$ cat config.mk
export PLATFORM = asap7
export DESIGN_NAME = blink_pattern_gen
export DESIGN_NICKNAME = d
export VERILOG_FILES = /design/src/rtl/blink_pkg.sv /design/src/rtl/blink_prescaler.sv /design/src/rtl/blink_pattern_gen.sv
export SDC_FILE = /design/constraint.sdc
export NUM_CORES = 1
export LEC_CHECK = 0
export BUFFER_PORTS_ARGS = -buffer_cell BUFx2_ASAP7_75t_R
export CAP_MARGIN = 20
export CORE_MARGIN = 1
export CORE_UTILIZATION = 40
export CORNER = BC
export DETAILED_ROUTE_END_ITERATION = 7
export HOLD_SLACK_MARGIN = 5.0
export PLACE_DENSITY = 0.62
export RECOVER_POWER = 100
export REMOVE_ABC_BUFFERS = 1
export SETUP_SLACK_MARGIN = 40.0
export SKIP_CTS_REPAIR_TIMING = 1
export SLEW_MARGIN = 20
export SYNTH_ARGS = -nofsm -noshare
export SYNTH_HDL_FRONTEND = slang
export SYNTH_SLANG_ARGS = --single-unit
$ cat constraint.sdc
# times in ps, capacitances in fF
create_clock -name clk -period 490 [get_ports clk]
set_input_delay 73.5 -clock clk [delete_from_list [all_inputs] [get_ports clk]]
set_output_delay 73.5 -clock clk [all_outputs]
set_load 0.5 [all_outputs]
$ cat src/rtl/blink_pkg.sv
// Shared constants for the blink pattern generator: display modes and
// direction encodings used by the top and the testbench.
package blink_pkg;

   typedef enum logic [1:0] {
      MODE_BIN    = 2'd0,
      MODE_GRAY   = 2'd1,
      MODE_BOUNCE = 2'd2,
      MODE_ROTATE = 2'd3
   } mode_e;

   typedef enum logic {
      DIR_UP   = 1'b0,
      DIR_DOWN = 1'b1
   } dir_e;

endpackage

$ cat src/rtl/blink_prescaler.sv
// Programmable prescaler: counts clocks and raises step when the count
// reaches the speed-scaled terminal value.
module blink_prescaler
   import blink_pkg::*;
#(
   parameter int DIV_WIDTH    = 25,
   parameter int DIV_TERMINAL = 24999999
) (
   input  logic       clk,
   input  logic       rst,
   input  logic       en,
   input  logic [1:0] speed,
   input  logic       clr,
   output logic       step
);

   localparam logic [DIV_WIDTH-1:0] TERM_BASE = DIV_WIDTH'(DIV_TERMINAL);

   logic [DIV_WIDTH-1:0] r_divCnt;
   logic [DIV_WIDTH-1:0] w_term;
   logic                 w_reached;

   // Greater-or-equal so that a faster speed chosen mid-count fires at the next edge.
   assign w_term    = TERM_BASE >> speed;
   assign w_reached = (r_divCnt >= w_term);
   assign step      = en && w_reached && !clr;

   always_ff @(posedge clk or posedge rst) begin
      if (rst) begin
         r_divCnt <= '0;
      end else if (clr) begin
         r_divCnt <= '0;
      end else if (en) begin
         if (w_reached) begin
            r_divCnt <= '0;
         end else begin
            r_divCnt <= r_divCnt + DIV_WIDTH'(1);
         end
      end
   end

endmodule

$ cat src/rtl/blink_pattern_gen.sv
// LED pattern generator: prescaled tick advances a binary/Gray counter or a
// bouncing/rotating one-hot, decoded onto the display pattern by mode.
module blink_pattern_gen
   import blink_pkg::*;
#(
   parameter int OUT_WIDTH    = 8,
   parameter int DIV_WIDTH    = 25,
   parameter int DIV_TERMINAL = 24999999
) (
   input  logic                 clk,
   input  logic                 rst,
   input  logic                 en,
   input  logic [1:0]           mode,
   input  logic                 dir,
   input  logic [1:0]           speed,
   input  logic                 load,
   input  logic [OUT_WIDTH-1:0] load_val,
   output logic [OUT_WIDTH-1:0] pattern,
   output logic                 tick,
   output logic                 wrap
);

   localparam logic [OUT_WIDTH-1:0] ALL_ONES    = '1;
   localparam logic [OUT_WIDTH-1:0] ONEHOT_LSB  = OUT_WIDTH'(1);
   localparam logic [OUT_WIDTH-1:0] ONEHOT_BIT1 = OUT_WIDTH'(2);
   localparam logic [OUT_WIDTH-1:0] ONEHOT_MSB1 = ONEHOT_LSB << (OUT_WIDTH - 2);

   logic [OUT_WIDTH-1:0] r_cnt;
   logic [OUT_WIDTH-1:0] r_onehot;
   dir_e                 r_bdir;
   logic                 r_tick;
   logic                 r_wrap;

   logic                 w_step;
   logic [OUT_WIDTH-1:0] w_cntNext;
   logic [OUT_WIDTH-1:0] w_onehotNext;
   dir_e                 w_bdirNext;
   logic                 w_wrapNext;

   blink_prescaler #(
      .DIV_WIDTH    (DIV_WIDTH),
      .DIV_TERMINAL (DIV_TERMINAL)
   ) u_prescaler (
      .clk   (clk),
      .rst   (rst),
      .en    (en),
      .speed (speed),
      .clr   (load),
      .step  (w_step)
   );

   // Successor state for one step; only the state owned by the active mode moves.
   always_comb begin
      w_cntNext    = r_cnt;
      w_onehotNext = r_onehot;
      w_bdirNext   = r_bdir;
      w_wrapNext   = 1'b0;
      case (mode_e'(mode))
         MODE_BIN, MODE_GRAY: begin
            if (dir == DIR_UP) begin
               w_cntNext  = r_cnt + OUT_WIDTH'(1);
               w_wrapNext = (r_cnt == ALL_ONES);
            end else begin
               w_cntNext  = r_cnt - OUT_WIDTH'(1);
               w_wrapNext = (r_cnt == '0);
            end
         end
         MODE_BOUNCE: begin
            if (r_bdir == DIR_UP) begin
               if (r_onehot[OUT_WIDTH-1]) begin
                  w_onehotNext = ONEHOT_MSB1;
                  w_bdirNext   = DIR_DOWN;
                  w_wrapNext   = 1'b1;
               end else begin
                  w_onehotNext = r_onehot << 1;
               end
            end else begin
               if (r_onehot[0]) begin
                  w_onehotNext = ONEHOT_BIT1;
                  w_bdirNext   = DIR_UP;
                  w_wrapNext   = 1'b1;
               end else begin
                  w_onehotNext = r_onehot >> 1;
               end
            end
         end
         MODE_ROTATE: begin
            if (dir == DIR_UP) begin
               w_onehotNext = {r_onehot[OUT_WIDTH-2:0], r_onehot[OUT_WIDTH-1]};
               w_wrapNext   = r_onehot[OUT_WIDTH-1];
            end else begin
               w_onehotNext = {r_onehot[0], r_onehot[OUT_WIDTH-1:1]};
               w_wrapNext   = r_onehot[0];
            end
         end
         default: begin
         end
      endcase
   end

   // Load outranks a coincident step and silences that edge's tick/wrap.
   always_ff @(posedge clk or posedge rst) begin
      if (rst) begin
         r_cnt    <= '0;
         r_onehot <= ONEHOT_LSB;
         r_bdir   <= DIR_UP;
         r_tick   <= 1'b0;
         r_wrap   <= 1'b0;
      end else if (load) begin
         r_cnt    <= load_val;
         r_onehot <= ONEHOT_LSB;
         r_bdir   <= DIR_UP;
         r_tick   <= 1'b0;
         r_wrap   <= 1'b0;
      end else if (w_step) begin
         r_cnt    <= w_cntNext;
         r_onehot <= w_onehotNext;
         r_bdir   <= w_bdirNext;
         r_tick   <= 1'b1;
         r_wrap   <= w_wrapNext;
      end else begin
         r_tick   <= 1'b0;
         r_wrap   <= 1'b0;
      end
   end

   always_comb begin
      pattern = r_onehot;
      case (mode_e'(mode))
         MODE_BIN:  pattern = r_cnt;
         MODE_GRAY: pattern = r_cnt ^ (r_cnt >> 1);
         default:   pattern = r_onehot;
      endcase
   end

   assign tick = r_tick;
   assign wrap = r_wrap;

endmodule

==> flow_metrics.env, run 1 <==
export IMPL_clkTransAtPathRegs_ps=19
export IMPL_worstPathRequired_ps=521
export IMPL_grt_setup_unrepaired="false"
export IMPL_layout_nets=461
export IMPL_p_int_mw=0.1515
export IMPL_synth_common_cells="44 x DFFASRHQNx1, 40 x AO21x1, 39 x INVx1"
export IMPL_pwr_density_cell_nw_per_um2=4271
export IMPL_wl_per_cell_um=1.935
export IMPL_p_sw_mw=0.08304
export IMPL_overflow=0
export IMPL_synthTopCellsByArea="DFFASRHQNx1 33%, AO21x1 6.9%, OR3x1 6.4%, AND3x1 5.0%, NAND2x1 4.0%"
export IMPL_hp_class="input pin to flip-flop"
export IMPL_fin_worst_skew_ps=3.032
export IMPL_setup_violations=0
export IMPL_crit_fanout=18
export IMPL_grt_pass1_vias=3427
export IMPL_synthAdderAreaFrac_pct=0.9203
export IMPL_cts_tree="done"
export IMPL_clock_latency_ps=45
export IMPL_hold_viol=0
export IMPL_max_freq_mhz=3232
export IMPL_comb_power_share_pct=24.2
export IMPL_rows=41
export IMPL_p_seq_share_pct=39.4
export IMPL_worstSetupEndpointType="flip-flop"
export IMPL_grt_max_degree=26
export IMPL_grt_pass1_wl_mm=1.649
export IMPL_numCtsBuffers=5
export IMPL_p_clk_share_pct=36.4
export IMPL_initial_core_util_pct=40.97
export IMPL_async_reset_ff_share_pct=100.0
export IMPL_place_ws_ps=143.4
export IMPL_fin_tns_setup_ps=0
export IMPL_fin_crit_ps=309.4
export IMPL_startpoint="u_prescaler.r_divCnt[16]"
export IMPL_slew_violations=0
export IMPL_vias=3750
export IMPL_drt_total_wl_mm=1.016
export IMPL_die_w_um=13.26
export IMPL_grt_usage_pct=7.208
export IMPL_io_pins=27
export IMPL_yosysTopAreaCell="DFFASRHQNx1"
export IMPL_syn_avg_cell_area_um2=0.1290
export IMPL_numPortBuffers=26
export IMPL_yosysWarnings=1
export IMPL_viasPerCell=7.143
export IMPL_cts_root_buf="BUFx4"
export IMPL_clockBufferDepth=2
export IMPL_cts_max_level=2
export IMPL_synth_top_area_share_pct=32.90
export IMPL_syn_cell_area_um2=50.70
export IMPL_synthXorXnorAreaFrac_pct=5.436
export IMPL_arrival_ps=340
export IMPL_synth_cell_types=39
export IMPL_numClockSinks=44
export IMPL_synth_ff_type="DFFASRHQNx1"
export IMPL_die_area_um2=175.7
export IMPL_drc=0
export IMPL_diodes=0
export IMPL_die_h_um=13.26
export IMPL_yosysMostFrequentCell="DFFASRHQNx1"
export IMPL_layout_setup_ws_ps=180.6
export IMPL_drive_above_1_share_pct=25.73
export IMPL_yosysSeqAreaShare_pct=32.90
export IMPL_worstSetupPathType="flip-flop to flip-flop"
export IMPL_status="finished, final reports clean"
export IMPL_dr_pass1_iters=4
export IMPL_max_slew_margin_pct=48.93
export IMPL_tightest_slew_ps=163.4
export IMPL_synthCells=393
export IMPL_maxCapViolCount=0
export IMPL_synth_comb_area_leader="simple AND/OR/NAND/NOR gates"
export IMPL_core_um2=123.7
export IMPL_antenna_left=0
export IMPL_detailed_place_hpwl_um=724.8
export IMPL_fin_crit_sh_pct=63.14
export IMPL_cp_start_kind="flip-flop"
export IMPL_switching_share_pct=35.41
export IMPL_dr_first_iter_drc_count=83
export IMPL_r2r_start="u_prescaler.r_divCnt[16]"
export IMPL_ys_ff_latch=44
export IMPL_peakVddDrop_mv=2.139
export IMPL_synth_compound_area_share_pct=22.86
export IMPL_synth_simple_area_share_pct=28.59
export IMPL_gp_congestion=0.5261
export IMPL_areaGrowthSynthToFinish_pct=8.311
export IMPL_power_leakage_nw=28.56
export IMPL_worstHoldStart="load_val[1]"
worst paths after layout:
check                                      endpoint  slack (ps)  depth (start not counted)
max in group asynchronous               r_onehot[0]         316                          3
min                                        r_cnt[1]          41                          2
max                                     r_onehot[0]         181                          8
min reg2reg                 u_prescaler.r_divCnt[8]          49                          1
max reg2reg                             r_onehot[0]         181                          8
min in group asynchronous  u_prescaler.r_divCnt[21]          69                          2
sequential cells by signal, indices dropped and copies added, names as in the netlist:
| register | count |
|---|---|
| r_bdir | 1 |
| r_cnt | 8 |
| r_onehot | 8 |
| wrap | 1 |
| u_prescaler.r_divCnt | 25 |
| tick | 1 |
power by group through the flow:
stage | registers (mW) | logic, mW | clock network [mW]
after floorplan | 0.0939 | 0.0416 | 0
after global placement | 0.0948 | 0.0563 | 0
after detailed placement | 0.0949 | 0.0568 | 0
after CTS | 0.0924 | 0.0569 | 0.0872
after global routing | 0.0928 | 0.0596 | 0.0915
final | 0.0925 | 0.0566 | 0.0854
kinds of logic after synthesis:
| family | after synthesis |
|---|---|
| AOI/OAI and AO/OA | 105 |
| xor gates and xnor gates | 17 |
| adders and majority gates | 3 |
| buffers and inverters | 68 |
| DFF | 44 |
| other | 1 |
| and+or+nand+nor | 155 |
stage by stage:
step	util, %	total power [mW]	cells	hold slack (ps)	cell area (µm²)
after floorplan	-	0.1355	409	45.45	49.73
after global placement	43.73	0.1511	518	47.58	54.11
after detailed placement	43.73	0.1517	518	48.31	54.11
after CTS	44.39	0.2365	525	39.77	54.92
after global routing	44.37	0.2439	525	38.50	54.91
final	44.37	0.2345	525	40.70	54.91
per-layer routing:
| layer | track usage (%) | wire [µm] | vias to the layer above |
|---|---|---|---|
| M4 | 2.159 | 93 | 18 |
| M2 | 16.53 | 400 | 2097 |
| M3 | 14.34 | 503 | 203 |
| M6 | 0 | 0 | 0 |
| M7 | 0 | 0 | - |
| M1 | - | - | 1432 |
| M5 | 2.308 | 18 | 0 |
layout by cell type, fill, tap and decap left out, drive strengths merged, types with 3 or more instances in the layout:
| cell | netlist | routed |
|---|---|---|
| AND2 | 15 | 15 |
| NOR2 | 15 | 15 |
| XNOR2 | 13 | 13 |
| OR5 | 7 | 7 |
| OA211 | 15 | 15 |
| AND5 | 3 | 3 |
| OAI21 | 16 | 16 |
| NAND2 | 23 | 23 |
| OA22 | 4 | 4 |
| BUF | 27 | 34 |
| OR3 | 37 | 37 |
| XOR2 | 4 | 4 |
| OA21 | 11 | 11 |
| DFFASRHQN | 44 | 44 |
| AO21 | 40 | 40 |
| INV | 41 | 41 |
| AO31 | 3 | 3 |
| TIEHI | 1 | 44 |
| OR4 | 12 | 12 |
| AND3 | 29 | 29 |
| OR2 | 10 | 10 |
| AO32 | 4 | 4 |
| AOI21 | 6 | 6 |
critical path, cell delays in order, from the launching register on:
cell and delay (ps):
DFFASRHQNx1 67, OR2x2 28, OR5x1 32, AND3x1 15
AO221x1 24, OAI21x1 16, AO32x1 68, OR2x2 29
AO21x1 13
layout make-up:
| class | count | area, µm² |
|---|---|---|
| multi-input combinational | 280 | 29.31 |
| tap | 82 | 2.391 |
| clock buffer | 7 | 0.8165 |
| fill | 663 | 68.83 |
| sequential | 44 | 16.68 |
| timing repair buffer | 27 | 1.968 |
| inverter | 41 | 1.823 |
| tie | 44 | 1.925 |
(Power assumes the default switching activity.)
==> run 2, diff against run 1 <==
==> constraint.sdc (replaced) <==
# times in ps, capacitances in fF
create_clock -name clk -period 320 [get_ports clk]
set_input_delay 48 -clock clk [delete_from_list [all_inputs] [get_ports clk]]
set_output_delay 48 -clock clk [all_outputs]
set_load 0.5 [all_outputs]
==> run 2 against run 1 <==
  * Total power grew 51%
  * Setup slack lost 140 ps
  * Sequential share of layout area shrank 0.58 points
  * Wire length grew 1.4%
  * Largest cell class unchanged
==> flow_metrics.env, run 2 (same netlist as run 1, synthesis figures left out) <==
export IMPL_viasPerCell=7.061
export IMPL_slew_violations=0
export IMPL_peakVddDrop_mv=2.571
export IMPL_detailed_place_hpwl_um=747.3
export IMPL_clockBufferDepth=2
export IMPL_max_freq_mhz=3533
export IMPL_numClockSinks=44
export IMPL_dr_pass1_iters=3
export IMPL_fin_crit_sh_pct=88.46
export IMPL_maxCapViolCount=0
export IMPL_grt_setup_unrepaired="true"
export IMPL_crit_fanout=18
export IMPL_tightest_slew_ps=118.8
export IMPL_die_w_um=13.26
export IMPL_initial_core_util_pct=40.97
export IMPL_vias=3799
export IMPL_utilization_pct=45.23
export IMPL_gp_congestion=0.5060
export IMPL_grt_pass1_vias=3416
export IMPL_arrival_ps=315
export IMPL_cp_start_kind="flip-flop"
export IMPL_max_stage_delay_ps=64
export IMPL_pwr_density_cell_nw_per_um2=6334
export IMPL_numPortBuffers=26
export IMPL_areaGrowthSynthToFinish_pct=10.41
export IMPL_hold_viol=0
export IMPL_path_cells="XNOR2x2, AND4x1, OA21x2, OA211x2, AND3x1, AO32x1, BUFx2, OR2x2, AO21x1"
export IMPL_mostFrequentLayoutCells="44 x DFFASRHQNx1, 44 x TIEHIx1, 40 x AO21x1, 39 x INVx1, 36 x OR3x1"
export IMPL_cts_max_level=2
export IMPL_clock_latency_ps=45
export IMPL_max_slew_margin_pct=62.87
export IMPL_rows=41
export IMPL_wl_m4_um=70
export IMPL_place_inst=524
export IMPL_fin_tns_setup_ps=0
export IMPL_grt_pass1_wl_mm=1.646
export IMPL_layout_nets=473
export IMPL_drt_total_wl_mm=1.030
export IMPL_numCtsBuffers=5
export IMPL_setup_violations=0
export IMPL_top_regs="u_prescaler.r_divCnt (25), r_cnt (8), r_onehot (8)"
export IMPL_io_pins=27
export IMPL_regMostFlops="u_prescaler.r_divCnt"
export IMPL_power_leakage_nw=29.90
export IMPL_cts_root_buf="BUFx4"
export IMPL_worstSetupEndpointType="flip-flop"
export IMPL_largest_register_ffs=25
export IMPL_dr_first_iter_drc_count=129
export IMPL_wl_per_cell_um=1.914
export IMPL_overflow=0
export IMPL_m2_length_um=416
export IMPL_r2r_slack_ps=37
export IMPL_fin_worst_skew_ps=3.806
export IMPL_clkTransAtPathRegs_ps=23
export IMPL_stdcell_count=538
export IMPL_fin_crit_ps=283.1
export IMPL_critPathSlowestCell="DFFASRHQNx1"
export IMPL_worstPathRequired_ps=352
export IMPL_die_area_um2=175.7
export IMPL_status="finished, final reports clean"
export IMPL_diodes=0
export IMPL_antenna_left=0
export IMPL_core_um2=123.7
export IMPL_grt_usage_pct=7.143
export IMPL_drc=0
export IMPL_worstSetupPathType="flip-flop to flip-flop"
export IMPL_cts_tree="done"
export IMPL_wl_m3_um=530
export IMPL_drive_above_1_share_pct=28.07
export IMPL_p_total_mw=0.3545
export IMPL_grt_max_degree=35
export IMPL_hp_class="input pin to flip-flop"
export IMPL_die_h_um=13.26
run 2: stage by stage:
step | setup slack (ps) | area, µm² | hold slack [ps]
floorplan | 38.61 | 49.73 | 44.04
global placement | 23.60 | 54.69 | 48.56
detailed placement | 19.29 | 54.69 | 49.17
CTS | 36.40 | 55.48 | 13.04
global route | 30.36 | 55.97 | 11.55
finish | 36.93 | 55.97 | 13.42
run 2: path summary, 6_finish.rpt:
| path | cells past startpoint | startpoint | endpoint |
|---|---|---|---|
| min | 2 | load_val[1] | r_cnt[1] |
| max reg2reg | 9 | u_prescaler.r_divCnt[23] | r_onehot[0] |
| max in group asynchronous | 3 | rst | r_onehot[0] |
| max | 9 | u_prescaler.r_divCnt[23] | r_onehot[0] |
| min reg2reg | 1 | u_prescaler.r_divCnt[8] | u_prescaler.r_divCnt[8] |
| min in group asynchronous | 2 | rst | u_prescaler.r_divCnt[24] |
run 2: cell type report:
type	instances	area, µm²
clock buffers	5	0.5103
well taps	82	2.391
fillers	685	67.77
inverters	41	1.823
flip-flops and latches	44	16.68
repair buffers	39	3.047
tie cells	44	1.925
clock inverters	3	0.2770
multi-input cells	280	29.32
run 2: worst max-delay path: cells and delay by family, from the launching register on:
family,cells,cell delay [ps]
compound gates,4,75
xor+xnor,1,27
buf+inv,1,36
flops,1,64
simple gates,3,63
run 2: power by group:
part,leakage (nW),internal (mW),switching (mW)
Clock,0.593,0.0444,0.0791
Sequential,4.57,0.130,0.0115
Combinational,24.7,0.0417,0.0482
Total,29.9,0.216,0.139
run 2: routing by layer:
layer,vias up,global-route usage [%],part of all wire (%)
M7,-,0,0
M6,0,0,0
M5,0,1.259,1.3
M4,15,1.821,6.8
M3,167,14.86,51
M2,2161,16.82,40
M1,1456,-,-
